## src/rtl/fibo_pkg.sv

```systemverilog
// Shared encodings for the Fibonacci controller: FSM states, ALU opcodes,
// register-file map and the datapath control word.
package fibo_pkg;

  localparam int unsigned STATE_W = 4;
  localparam int unsigned OP_W    = 3;
  localparam int unsigned ADDR_W  = 2;

  typedef enum logic [STATE_W-1:0] {
    IDLE   = 4'd0,
    LD_N   = 4'd1,
    LD_A   = 4'd2,
    LD_B   = 4'd3,
    LD_ONE = 4'd4,
    CHECK  = 4'd5,
    ADD    = 4'd6,
    SUB    = 4'd7,
    DEC    = 4'd8,
    OUT    = 4'd9,
    DONE   = 4'd10
  } state_t;

  // Must match the ALU's own opcode decode
  localparam logic [OP_W-1:0] ALU_PASS = 3'b000;
  localparam logic [OP_W-1:0] ALU_ADD  = 3'b001;
  localparam logic [OP_W-1:0] ALU_SUB  = 3'b010;

  // R0 loop counter, R1 a, R2 b, R3 constant one
  localparam logic [ADDR_W-1:0] R_CNT = 2'd0;
  localparam logic [ADDR_W-1:0] R_A   = 2'd1;
  localparam logic [ADDR_W-1:0] R_B   = 2'd2;
  localparam logic [ADDR_W-1:0] R_ONE = 2'd3;

  typedef enum logic [1:0] {
    CNT_ZERO = 2'd0,
    CNT_ONE  = 2'd1,
    CNT_N    = 2'd2
  } count_sel_t;

  typedef struct packed {
    logic              busy;
    logic              done;
    logic [ADDR_W-1:0] wrt_adder;
    logic              wrt_en;
    logic              load_data;
    logic [ADDR_W-1:0] rd_addr1;
    logic [ADDR_W-1:0] rd_addr2;
    logic [OP_W-1:0]   alu_opcode;
  } ctrl_t;

  localparam ctrl_t CTRL_IDLE = '{
    busy:       1'b0,
    done:       1'b0,
    wrt_adder:  R_CNT,
    wrt_en:     1'b0,
    load_data:  1'b0,
    rd_addr1:   R_CNT,
    rd_addr2:   R_CNT,
    alu_opcode: ALU_PASS
  };

endpackage

```

## src/rtl/fibo_ctrl_decode.sv

```systemverilog
// Moore decode of the controller state into the datapath control word and
// the constant/operand value presented on count.
module fibo_ctrl_decode
  import fibo_pkg::*;
#(
  parameter int unsigned size = 4
) (
  input  state_t          state,
  input  logic [size-1:0] n_reg,
  output ctrl_t           ctrl,
  output logic [size-1:0] count
);

  count_sel_t count_sel;

  always_comb begin
    ctrl      = CTRL_IDLE;
    count_sel = CNT_ZERO;
    case (state)
      LD_N: begin
        ctrl.busy      = 1'b1;
        ctrl.wrt_en    = 1'b1;
        ctrl.load_data = 1'b1;
        ctrl.wrt_adder = R_CNT;
        count_sel      = CNT_N;
      end
      LD_A: begin
        ctrl.busy      = 1'b1;
        ctrl.wrt_en    = 1'b1;
        ctrl.load_data = 1'b1;
        ctrl.wrt_adder = R_A;
        count_sel      = CNT_ZERO;
      end
      LD_B: begin
        ctrl.busy      = 1'b1;
        ctrl.wrt_en    = 1'b1;
        ctrl.load_data = 1'b1;
        ctrl.wrt_adder = R_B;
        count_sel      = CNT_ONE;
      end
      LD_ONE: begin
        ctrl.busy      = 1'b1;
        ctrl.wrt_en    = 1'b1;
        ctrl.load_data = 1'b1;
        ctrl.wrt_adder = R_ONE;
        count_sel      = CNT_ONE;
      end
      CHECK: begin
        ctrl.busy       = 1'b1;
        ctrl.rd_addr1   = R_CNT;
        ctrl.alu_opcode = ALU_PASS;
      end
      ADD: begin
        ctrl.busy       = 1'b1;
        ctrl.wrt_en     = 1'b1;
        ctrl.wrt_adder  = R_B;
        ctrl.rd_addr1   = R_A;
        ctrl.rd_addr2   = R_B;
        ctrl.alu_opcode = ALU_ADD;
      end
      // b_new - a recovers the old b even when the add wrapped
      SUB: begin
        ctrl.busy       = 1'b1;
        ctrl.wrt_en     = 1'b1;
        ctrl.wrt_adder  = R_A;
        ctrl.rd_addr1   = R_B;
        ctrl.rd_addr2   = R_A;
        ctrl.alu_opcode = ALU_SUB;
      end
      DEC: begin
        ctrl.busy       = 1'b1;
        ctrl.wrt_en     = 1'b1;
        ctrl.wrt_adder  = R_CNT;
        ctrl.rd_addr1   = R_CNT;
        ctrl.rd_addr2   = R_ONE;
        ctrl.alu_opcode = ALU_SUB;
      end
      OUT: begin
        ctrl.busy       = 1'b1;
        ctrl.rd_addr1   = R_A;
        ctrl.alu_opcode = ALU_PASS;
      end
      DONE: begin
        ctrl.busy = 1'b1;
        ctrl.done = 1'b1;
      end
      default: ctrl = CTRL_IDLE;
    endcase
  end

  always_comb begin
    count = '0;
    case (count_sel)
      CNT_N:   count = n_reg;
      CNT_ONE: count = size'(1);
      default: count = '0;
    endcase
  end

endmodule

```

## src/rtl/fibo_controller.sv

```systemverilog
// Controller that sequences the 4x4 register-file/ALU datapath to compute
// fib(n) mod 2^size; holds state, the captured index and the result.
module fibo_controller
  import fibo_pkg::*;
#(
  parameter int unsigned size = 4
) (
  input  logic              Clk,
  input  logic              Reset,
  input  logic              start,
  input  logic [size-1:0]   n,
  output logic              busy,
  output logic              done,
  output logic [size-1:0]   result,
  output logic [ADDR_W-1:0] wrt_adder,
  output logic              wrt_en,
  output logic              load_data,
  output logic [ADDR_W-1:0] rd_addr1,
  output logic [ADDR_W-1:0] rd_addr2,
  output logic [OP_W-1:0]   alu_opcode,
  output logic [size-1:0]   count,
  input  logic [size-1:0]   data_out,
  input  logic              zero_flag
);

  state_t          state;
  state_t          state_nxt;
  logic [size-1:0] n_reg;
  ctrl_t           ctrl;

  always_ff @(posedge Clk or posedge Reset) begin
    if (Reset) begin
      state  <= IDLE;
      n_reg  <= '0;
      result <= '0;
    end else begin
      state <= state_nxt;
      if (state == IDLE && start) n_reg <= n;
      // data_out was latched on the negedge from the R1 pass-through
      if (state == OUT) result <= data_out;
    end
  end

  always_comb begin
    state_nxt = IDLE;
    case (state)
      IDLE:    state_nxt = start ? LD_N : IDLE;
      LD_N:    state_nxt = LD_A;
      LD_A:    state_nxt = LD_B;
      LD_B:    state_nxt = LD_ONE;
      LD_ONE:  state_nxt = CHECK;
      CHECK:   state_nxt = zero_flag ? OUT : ADD;
      ADD:     state_nxt = SUB;
      SUB:     state_nxt = DEC;
      DEC:     state_nxt = CHECK;
      OUT:     state_nxt = DONE;
      DONE:    state_nxt = IDLE;
      default: state_nxt = IDLE;
    endcase
  end

  fibo_ctrl_decode #(.size(size)) u_decode (
    .state (state),
    .n_reg (n_reg),
    .ctrl  (ctrl),
    .count (count)
  );

  assign busy       = ctrl.busy;
  assign done       = ctrl.done;
  assign wrt_adder  = ctrl.wrt_adder;
  assign wrt_en     = ctrl.wrt_en;
  assign load_data  = ctrl.load_data;
  assign rd_addr1   = ctrl.rd_addr1;
  assign rd_addr2   = ctrl.rd_addr2;
  assign alu_opcode = ctrl.alu_opcode;

endmodule

```

## config.mk

```make
export PLATFORM = asap7
export DESIGN_NAME = fibo_controller
export DESIGN_NICKNAME = d
export VERILOG_FILES = /design/src/rtl/fibo_pkg.sv /design/src/rtl/fibo_ctrl_decode.sv /design/src/rtl/fibo_controller.sv
export SDC_FILE = /design/constraint.sdc
export NUM_CORES = 1
export LEC_CHECK = 0
export ABC_AREA = 1
export BUFFER_PORTS_ARGS = -buffer_cell BUFx2_ASAP7_75t_R
export CORE_ASPECT_RATIO = 1.75
export CORE_MARGIN = 2
export CORE_UTILIZATION = 50
export CORNER = BC
export DETAILED_ROUTE_END_ITERATION = 7
export HOLD_SLACK_MARGIN = 5.0
export PLACE_DENSITY = 0.77
export SLEW_MARGIN = 30
export SYNTH_ARGS = -nofsm -noshare
export SYNTH_HDL_FRONTEND = slang
export SYNTH_HIERARCHICAL = 1
export SYNTH_MINIMUM_KEEP_SIZE = 0
export SYNTH_SLANG_ARGS = --single-unit
```

## constraint.sdc

```tcl
# times in ps, capacitances in fF
create_clock -name Clk -period 290 [get_ports Clk]
set_input_delay 14.5 -clock Clk [delete_from_list [all_inputs] [get_ports Clk]]
set_output_delay 14.5 -clock Clk [all_outputs]
set_load 2 [all_outputs]
```

# [Word level (Yosys, flattened, before mapping)]
# Index checks and enable logic that the tools add are counted.
[word_totals] register_bits=12 input_bits=12 output_inout_bits=21 word_cells=38
[op_classes] n_eq_ne=12 mux=12 n_reduce_logical=11
[ops] operator="$pmux 4 s9" n=1
[ops] operator="$eq 4x3->1 const B" n=4
[ops] operator="$reduce_or 2->1" n=7
[ops] operator="$eq 4x4->1 const B" n=3
[ops] operator="$pmux 2 s2" n=3
[ops] operator="$pmux 3 s4" n=1
[ops] operator="$reduce_or 10->1" n=1
[ops] operator="$eq 4x2->1 const B" n=2
[ops] operator="$pmux 4 s2" n=1
[ops] operator="$pmux 2 s3" n=1
[ops] operator="$eq 4x1->1 const B" n=1
[ops] operator="$logic_not 4->1" n=1
[ops] operator="$mux 1" n=4
[ops] operator="$mux 4" n=1
[ops] operator="$reduce_or 4->1" n=1
[ops] operator="$eq 2x1->1 const B" n=1
[ops] operator="$eq 2x2->1 const B" n=1
[ops] operator="$logic_and 1x1->1" n=1

# [Logic depth before layout (Yosys ltp)]
# Gate-level depths: netlist of the first run.
[depth] ltp_word=5 mapped_depth=7 ltp_nobuf=6

# [Modules after synthesis]
# Netlist of the first run, hierarchy kept.
[by_module_without_submodules] mod="fibo_controller" n_inst=1 cells_each=80 area_per_inst_um2=11.052 seq_area_each_um2=4.549
[by_module_without_submodules] mod="fibo_ctrl_decode" n_inst=1 cells_each=45 area_per_inst_um2=4.272 seq_area_each_um2=0.000

# [Worst setup path after synthesis of the first run]
# No wires, ideal clock.
[synth_path] path_kind="register to output" startpoint="register state[2]" endpoint="output port rd_addr2[0]" arrival_ps=154.7 required_ps=275.5 slack_ps=120.8 stages_incl_launch_ff=7 path_buffers=1 cell_sequence="DFFASRHQNx1 > INVx3 > INVx3 > NOR2x2 > NAND2x1 > NAND2x1 > BUFx2"
[synth_between] elab_chain_cells=2 word_cells_on_any_way=4 cone_classes="3 x eq/ne; 1 x mux"
[synth_lines] item="start, declared" line_no="fibo_controller.sv:26" rtl="state_t state;"
[synth_lines] item="start signal, assigned" line_no="fibo_controller.sv:37" rtl="state <= state_nxt;"
[synth_lines] item="$eq 4x4->1 / $eq 4x3->1 (equally long branches)" line_no="fibo_ctrl_decode.sv:19" rtl="case (state)"
[synth_lines] item="$pmux 2 s3 *" line_no="fibo_ctrl_decode.sv:19"
[synth_lines] item="end, declared" line_no="fibo_controller.sv:19" rtl="output logic [ADDR_W-1:0] rd_addr2,"
# Every way passes the cells marked *; elsewhere a longest branch is shown, timed or not.

# [Worst setup path in the final report of the first run]
[layout_path] startpoint="register state[2]" endpoint="output port wrt_en"
[layout_between] elab_chain_cells=3 word_cells_on_any_way=11 cone_classes="7 x eq/ne; 1 x mux; 3 x reduce/logical"
[layout_lines] item="$eq 4x2->1 (tied with other cells)" line_no="fibo_ctrl_decode.sv:19"
[layout_lines] item="$reduce_or 2->1 (no source line)"
[layout_lines] item="$pmux 3 s4 *" line_no="fibo_ctrl_decode.sv:19"
[layout_lines] item="end, declared" line_no="fibo_controller.sv:16" rtl="output logic wrt_en,"
# Marked as above.

==> flow_metrics.py, run 1 <==
metrics = {
    "yosys": {
        "synth_cell_types": 23,
        "synthSimpleGateAreaFrac": 0.3882,
        "ys_warn_count": 33,
        "synth_comb_area_leader": "simple AND/OR/NAND/NOR gates",
        "synth_xor_area_frac": 0.01047,
        "synth-seq-cells": 12,
        "synthAdderAreaFrac": 0,
        "syn_inst": 125,
        "netlist_area_sq_um": 15.32,
        "synth_compound_area_frac": 0.1665,
        "syn_area_per_cell_sq_um": 0.1226,
        "ys_seq_area_frac": 0.2969,
    },
    "floorplan": {
        "rows": 26,
        "ios": 33,
        "die-area_sq_um": 92.66,
        "dieHeight_um": 11.32,
        "coreArea_sq_um": 28.81,
        "die_w_um": 8.184,
        "start_util": 0.5319,
    },
    "timing": {
        "rsz0062_at_grt": "false",
        "period_needed_ps": 219.9,
        "finalHoldViolCount": 0,
        "slew_viol_final": 0,
        "whs_ps": 5.961,
        "worst_slew_pin_slew_ps": 83.71,
        "setup_tns_ps": 0,
        "fin_worst_skew_ps": 1.751,
        "min_period_over_period": 0.7583,
        "slew_headroom": 0.7384,
        "setup-violations-final": 0,
        "fmax_mhz": 4548,
    },
    "setup_path": {
        "critPathKind": "flop to primary output",
        "cp-start-kind": "flop",
        "endpoint_kind": "primary output",
        "worst-endpoint-required_ps": 276,
        "r2r_cells": 5,
        "crit_fanout": 6,
        "crit_arrival_ps": 205,
    },
    "worst_hold_path": {
        "hold_class": "input pin to flop",
        "min_path_cells": 4,
    },
    "routing": {
        "vias": 1085,
        "wl_m3_um": 171,
        "route.m4.wl_um": 33,
        "ant_nets": 0,
        "post_drt_wl_per_cell_um": 1.345,
        "viasPerCell": 4.677,
        "initialDrtViolationCount": 6,
        "wl_m2_um": 91,
        "drc": 0,
        "firstDrtPassIters": 2,
        "wirelength_um": 312,
    },
    "layout": {
        "syn_to_final_growth_pct": 33.39,
        "mostFrequentLayoutCells": "BUFx2 (46), NAND2x1 (22), INVx1 (20)",
        "utilization": 0.7095,
        "final_cells": 232,
        "final_common_cell": "BUFx2",
        "fillers": 181,
        "diodes": 0,
        "drive_gt1_frac": 0.4389,
        "layout.nets": 193,
    },
    "run": {
        "maxCapViolCount": 0,
    },
    "place": {
        "place.gp.congestion": 0.5258,
        "dp_hpwl_um": 273.3,
        "dp.cells": 216,
        "port-buffer-count": 31,
    },
    "clocking": {
        "clock-sinks": 12,
        "postCtsSetupBuffers": 0,
        "insertion_delay_ps": 30,
        "cts.htree.levels": 1,
        "cts_buffers": 3,
        "root_buffer": "BUFx2",
        "cts_tree": "built",
        "clkSlewWorstSetupHoldPaths_ps": 16,
        "clock_path_buffers": 2,
    },
    "power_and_ir_drop": {
        "leakagePower_uw": 0.01101,
        "p_total_uw": 606.1,
        "p_per_area_nw_per_um2": 29650,
        "ir_drop_mv": 7.522,
    },
    "global_route": {
        "grt_pass1_wl_um": 505,
        "overflow": 0,
        "grt_max_degree": 13,
        "first_global_vias": 1126,
        "grt.total_usage": 0.04255,
    },
    "run_status": {
        "status": "completed",
    },
}
-- worst max-delay path, stage by stage, from the launching register on --
cell,delay [ps]
DFFASRHQNx1,69
INVx3,23
INVx3,12
NOR2x2,13
NAND2x2,17
AND2x4,17
NAND2x2,6
BUFx2,15
-- final timing paths --
check	from	end	slack, ps
worst max-delay path	state[2]	wrt_en	70
worst min-delay path	n[1]	n_reg[1]	6
worst max register to register	state[3]	state[3]	123
worst min register to register	result[3]	result[3]	39
max in group asynchronous	Reset	state[3]	267
min in group asynchronous	Reset	result[0]	10
-- kinds of logic after synthesis --
group / count (synthesis)
compound gates: 22
xor+xnor: 1
buf+inv: 33
other cells: 2
simple gates: 55
flops: 12
-- power by group --
group	internal (uW)	switching [uW]
clock	29.3	20.7
combinational	154	257
sequential	105	39.3
total	289	317
-- metrics by stage --
stage,cell area (sq um),setup slack (ps)
after floorplan,15.80,120.8
after global placement,19.17,107.6
after detailed placement,19.17,104.4
after CTS,20.30,69.96
after global routing,20.44,61.54
final,20.44,70.10
-- timing repair --
item / 4_1_cts / 5_1_grt
hold endpoints to repair: 22 / 2
setup endpoints to repair: 0 / 0
gates resized for setup: 0 / 0
hold buffers: 10 / 2
-- layout make-up --
type | instances | area [sq um] | area share
sequential | 12 | 4.549 | 0.2225
tap | 52 | 1.516 | 0.07418
tie | 13 | 0.5686 | 0.02782
timing repair buffer | 43 | 3.135 | 0.1534
multi-input combinational | 78 | 8.661 | 0.4237
inverter | 30 | 1.618 | 0.07917
clock buffer | 4 | 0.3937 | 0.01926
-- synthesized netlist by cell type --
| cell type | number | area, sq um |
|---|---|---|
| AND2x2 | 4 | 0.3499 |
| AND2x4 | 1 | 0.1458 |
| AO21x1 | 2 | 0.1750 |
| AO22x1 | 1 | 0.1312 |
| AOI21x1 | 4 | 0.4666 |
| AOI22x1 | 1 | 0.1458 |
| BUFx12f | 1 | 0.2624 |
| BUFx2 | 2 | 0.1458 |
| DFFASRHQNx1 | 12 | 4.549 |
| INVx1 | 20 | 0.8748 |
| INVx2 | 5 | 0.2916 |
| INVx3 | 3 | 0.2187 |
| INVx4 | 1 | 0.08748 |
| INVx8 | 1 | 0.1458 |
| NAND2x1 | 22 | 1.925 |
| NAND2x2 | 9 | 1.312 |
| NAND3x2 | 1 | 0.2916 |
| NOR2x1 | 12 | 1.050 |
| NOR2x2 | 6 | 0.8748 |
| OAI21x1 | 14 | 1.633 |
| TIEHIx1 | 1 | 0.04374 |
| TIELOx1 | 1 | 0.04374 |
| XOR2x2 | 1 | 0.1604 |
-- metal layers --
layer | global-route usage | vias to the layer above | share of wire
M1 | - | 460 | -
M2 | 0.06613 | 555 | 0.29
M3 | 0.09967 | 54 | 0.55
M4 | 0.01761 | 16 | 0.11
M5 | 0.02222 | 0 | 0.051
M6 | 0 | 0 | 0
M7 | 0 | - | 0
(Power assumes the default switching activity.)
==> run 2, diff against run 1 <==
- CORE_UTILIZATION: 50 -> 48
- PLACE_DENSITY: 0.77 -> 0.78
- clock period: 290 -> 190 ps (I/O delays scaled with it)
==> run 2 against run 1 <==
  * Design area grew 8.1%
  * Register-to-register slack got worse by 90 ps
  * Hold slack better by 0.40 ps
  * Utilization is 0.99 points higher
  * Cell count up 8.2%
  * Sequential share of layout area is 1.7 points lower
  * Clock skew is 0.40 ps higher
  * Critical endpoint unchanged
  * Via count grew 5.8%
  * First-iteration DRC count increased by 17%
  * Largest power group unchanged
  * Routed wire length shrank 2.2%
  * Clock-buffer cell count unchanged
  * Critical path type unchanged
==> flow_metrics.py, run 2 (same netlist as run 1, synthesis figures left out) <==
metrics = {
    "routing": {
        "viasPerCell": 4.574,
        "initialDrtViolationCount": 7,
        "drc": 0,
        "firstDrtPassIters": 2,
        "ant_nets": 0,
        "wirelength_um": 305,
        "vias": 1148,
        "post_drt_wl_per_cell_um": 1.215,
    },
    "setup_path": {
        "critPathKind": "flop to primary output",
        "reg2reg_to": "state[3]",
        "worst-endpoint-required_ps": 181,
        "crit_arrival_ps": 174,
        "endpoint_kind": "primary output",
        "cp-start-kind": "flop",
        "r2r_cells": 6,
        "r2r-start": "state[3]",
        "rrSetupSlack_ps": 33,
        "crit_fanout": 7,
    },
    "floorplan": {
        "die-area_sq_um": 94.90,
        "start_util": 0.4991,
        "die_w_um": 8.271,
        "coreArea_sq_um": 30.71,
        "dieHeight_um": 11.47,
        "ios": 33,
        "rows": 27,
    },
    "global_route": {
        "overflow": 0,
        "grt.total_usage": 0.03974,
        "grt_max_degree": 13,
        "grt_pass1_wl_um": 499,
        "first_global_vias": 1160,
    },
    "power_and_ir_drop": {
        "leakagePower_uw": 0.01248,
        "p_per_area_nw_per_um2": 44680,
        "p_total_uw": 986.9,
        "ir_drop_mv": 13.84,
    },
    "place": {
        "place.gp.congestion": 0.5019,
        "port-buffer-count": 31,
        "dpl-instance-area_sq_um": 19.49,
        "dp_hpwl_um": 258,
    },
    "layout": {
        "layout.nets": 210,
        "final_cell_area_sq_um": 22.09,
        "drive_gt1_frac": 0.4975,
        "final_common_cell": "BUFx2",
        "fillers": 171,
        "diodes": 0,
        "syn_to_final_growth_pct": 44.14,
        "mostFrequentLayoutCells": "BUFx2 (52), NAND2x1 (22), INVx1 (20)",
    },
    "timing": {
        "min_period_over_period": 0.9683,
        "setup-violations-final": 0,
        "fin_worst_skew_ps": 2.150,
        "fmax_mhz": 5435,
        "slew_viol_final": 0,
        "worst_slew_pin_slew_ps": 72.93,
        "rsz0062_at_grt": "true",
        "finalHoldViolCount": 0,
        "slew_headroom": 0.7721,
        "period_needed_ps": 184.0,
    },
    "clocking": {
        "cts_buffers": 3,
        "clock_path_buffers": 2,
        "cts.htree.levels": 1,
        "clock-sinks": 12,
        "insertion_delay_ps": 30,
        "root_buffer": "BUFx2",
        "cts_tree": "built",
        "clkSlewWorstSetupHoldPaths_ps": 17,
    },
    "run_status": {
        "status": "completed",
    },
    "worst_hold_path": {
        "holdCritStartpoint": "start",
        "min_to": "n_reg[2]",
        "min_path_cells": 4,
        "hold_class": "input pin to flop",
    },
    "run": {
        "maxCapViolCount": 0,
    },
}
## run 2: changes by cell type in the layout (fill, tap and decap cells not counted), sizes merged
cell	previous run	this run
BUF	47	64
## run 2: worst max-delay path: stages (launching register included)
cell	delay (ps)
DFFASRHQNx1	52
INVx4	19
NOR2x2	18
NAND2x2	15
AND2x4	18
NAND2x2	6
BUFx3	14
## run 2: metrics by stage
step	setup TNS, ps	setup slack, ps	utilization	std cells	hold WS (ps)
final	0	6.018	0.7194	251	6.359
after global routing	-0.8395	-0.7545	0.7194	251	5.922
after detailed placement	0	27.84	0.6349	221	22.59
after CTS	0	0.07425	0.6975	245	5.498
after global placement	0	31.16	0.6349	221	22.40
after floorplan	0	25.77	-	136	10.09
## run 2: worst max-delay path by stage
stage	from	end	slack, ps
4_1_cts	state[3]	wrt_en	0.07
3_3_place_gp	state[0]	wrt_en	31
2_1_floorplan	state[2]	rd_addr2[0]	26
6_report	state[0]	wrt_en	6
5_1_grt	state[3]	wrt_en	-0.8
3_5_place_dp	state[0]	wrt_en	28
## run 2: final cells by class
| class | instances | area (sq um) | area share |
|---|---|---|---|
| Inverter | 30 | 1.633 | 0.07393 |
| Tie cell | 13 | 0.5686 | 0.02574 |
| Sequential cell | 12 | 4.549 | 0.2059 |
| Clock buffer | 4 | 0.3937 | 0.01782 |
| Timing Repair Buffer | 60 | 4.593 | 0.2079 |
| Tap cell | 54 | 1.575 | 0.07129 |
| Multi-Input combinational cell | 78 | 8.777 | 0.3974 |
## run 2: layer usage
metal	GRT usage	vias up	routed length (um)
M1	-	495	-
M2	0.06550	600	97
M3	0.09085	40	167
M4	0.01915	13	28
M5	0.01472	0	12
M6	0	0	0
M7	0	-	0
## run 2: repair_timing
action,4_1_cts,5_1_grt
hold buffers,19,0
setup buffers,1,6
endpoints found under the setup margin,2,6
gates resized for setup,1,3
pin swaps,0,2
endpoints found under the hold margin,24,0
## run 2: power by group
part | leakage [uW] | internal [uW] | switching [uW]
Combinational | 0.0108 | 282 | 432
Clock | 0.000283 | 44.7 | 32.4
Sequential | 0.00139 | 160 | 34.9
==> run 3, diff against run 2 <==
- MAX_ROUTING_LAYER: unset -> M5
==> run 3 against run 2 <==
  * Total power up 2.6%
  * Cell count up 1.6%
  * Register-to-register slack worse by 2 ps
  * Non-clock buffer count up 4
  * Sequential power about the same
  * Design area up 1.6%
  * Combinational power up 3.5%
  * Largest cell class unchanged
==> flow_metrics.py, run 3 (same netlist as run 1, synthesis figures left out) <==
metrics = {
    "clocking": {
        "clock_path_buffers": 2,
        "clock-sinks": 12,
        "cts.htree.levels": 1,
        "cts_tree": "built",
        "insertion_delay_ps": 30,
        "cts_buffers": 3,
        "clkSlewWorstSetupHoldPaths_ps": 16,
        "root_buffer": "BUFx2",
    },
    "setup_path": {
        "cp_slowest_cell": "DFFASRHQNx1",
        "crit_fanout": 5,
        "path_common_cell": "NOR2x1",
        "max_stage_delay_ps": 60,
        "path_cells": "INVx8 > NOR2x2 > INVx2 > NOR2x1 > NOR2x1 > NAND2x2 > BUFx2",
        "cp-start-kind": "flop",
        "crit_arrival_ps": 175,
        "worst-endpoint-required_ps": 181,
        "setup.worst_path.start": "state[3]",
        "r2r-start": "state[3]",
        "critPathKind": "flop to primary output",
        "endpoint_kind": "primary output",
    },
    "global_route": {
        "grt_pass1_wl_um": 520,
        "grt_max_degree": 13,
        "first_global_vias": 1187,
        "grt.total_usage": 0.05488,
        "overflow": 0,
    },
    "power_and_ir_drop": {
        "internal-power_uw": 504.4,
        "p_sw_uw": 508.3,
        "sw_frac_of_total": 0.5019,
        "p_per_area_nw_per_um2": 45130,
        "seq_power_share": 0.194,
        "ir_drop_mv": 13.82,
        "pwr-share-comb": 0.730,
        "leakagePower_uw": 0.01279,
        "pwr-share-clk": 0.076,
    },
    "run_status": {
        "status": "completed",
    },
    "layout": {
        "seq_area_sq_um": 4.549,
        "fillers": 163,
        "final_common_cell": "BUFx2",
        "mostFrequentLayoutCells": "BUFx2 (53), NAND2x1 (22), INVx1 (20)",
        "drive_gt1_frac": 0.5075,
        "layout.nets": 214,
        "diodes": 0,
        "utilization": 0.7308,
        "syn_to_final_growth_pct": 46.43,
        "multi_input_area_sq_um": 8.777,
    },
    "timing": {
        "period_needed_ps": 184.3,
        "slew_headroom": 0.7733,
        "layout_setup_ws_ps": 5.711,
        "min_period_over_period": 0.9699,
        "setup-violations-final": 0,
        "worst_slew_pin_slew_ps": 72.55,
        "setup_tns_ps": 0,
        "fmax_mhz": 5426,
        "finalHoldViolCount": 0,
        "fin_worst_skew_ps": 1.801,
        "slew_viol_final": 0,
        "whs_ps": 6.008,
    },
    "floorplan": {
        "die-area_sq_um": 94.90,
        "start_util": 0.4991,
        "die_w_um": 8.271,
        "dieHeight_um": 11.47,
        "rows": 27,
        "coreArea_sq_um": 30.71,
        "ios": 33,
    },
    "place": {
        "preCtsSetupSlack_ps": 27.89,
        "dp_hpwl_um": 261.4,
        "place.gp.congestion": 0.5559,
        "port-buffer-count": 31,
    },
    "routing": {
        "post_drt_wl_per_cell_um": 1.282,
        "vias": 1198,
        "ant_nets": 0,
        "wl_m3_um": 185,
        "drc": 0,
        "viasPerCell": 4.698,
        "wl_m2_um": 97,
        "route.m4.wl_um": 28,
        "firstDrtPassIters": 4,
        "wirelength_um": 327,
        "initialDrtViolationCount": 7,
    },
    "worst_hold_path": {
        "holdCritStartpoint": "zero_flag",
        "hold_class": "input pin to flop",
    },
    "run": {
        "maxCapViolCount": 0,
    },
}
-- run 3: cell types whose count changed in the layout (fill, tap and decap cells not counted), sizes merged --
cell and delta:
BUF +4
-- run 3: layout make-up --
cell class,instances,area share
Inverter,30,0.07342
Clock buffer,4,0.01754
Sequential cell,12,0.2027
Timing Repair Buffer,64,0.2196
Tie cell,13,0.02534
Tap cell,54,0.07018
Multi-Input combinational cell,78,0.3912
-- run 3: what timing repair did --
item | in CTS | in global routing
setup buffers | 1 | 10
gates resized for setup | 1 | 3
pin swaps | 0 | 2
hold endpoints to repair | 24 | 0
setup endpoints to repair | 2 | 6
hold buffers | 19 | 0
-- run 3: worst max-delay path, delay by kind of cell, from the launching register on --
family,cells,cell delay [ps]
flip-flops,1,60
AND/OR/NAND/NOR,4,43
buffers and inverters,3,39
-- run 3: final timing paths --
kind                        endpoint  cells after the start  slack, ps
setup / recovery              wrt_en                      7          6
hold / removal              state[0]                      4          6
setup reg to reg            state[3]                      6         31
hold reg to reg            result[2]                      1         38
max in group asynchronous   state[0]                      4        159
min in group asynchronous   n_reg[2]                      4         16
-- run 3: metrics by stage --
step                      cell area (sq um)  cells  total power (uW)
after detailed placement              19.49    221             863.4
after floorplan                       15.80    136             733.1
after CTS                             21.42    245             956.9
after global routing                  22.44    255              1057
after global placement                19.49    221             854.3
final                                 22.44    255              1013
-- run 3: power by group through the flow --
stage	registers, uW	logic, uW	clock network (uW)
detailed placement	202	661	0
finish	197	739	76.8
global route	199	776	81.6
global placement	201	653	0
floorplan	209	524	0
CTS	195	684	77.4
-- run 3: metal layers --
metal	GRT usage	vias up	share of wire
M7	-	-	0
M6	-	0	0
M5	0.01851	0	0.046
M4	0.02176	13	0.086
M3	0.09428	40	0.57
M2	0.06860	643	0.30
M1	-	502	-
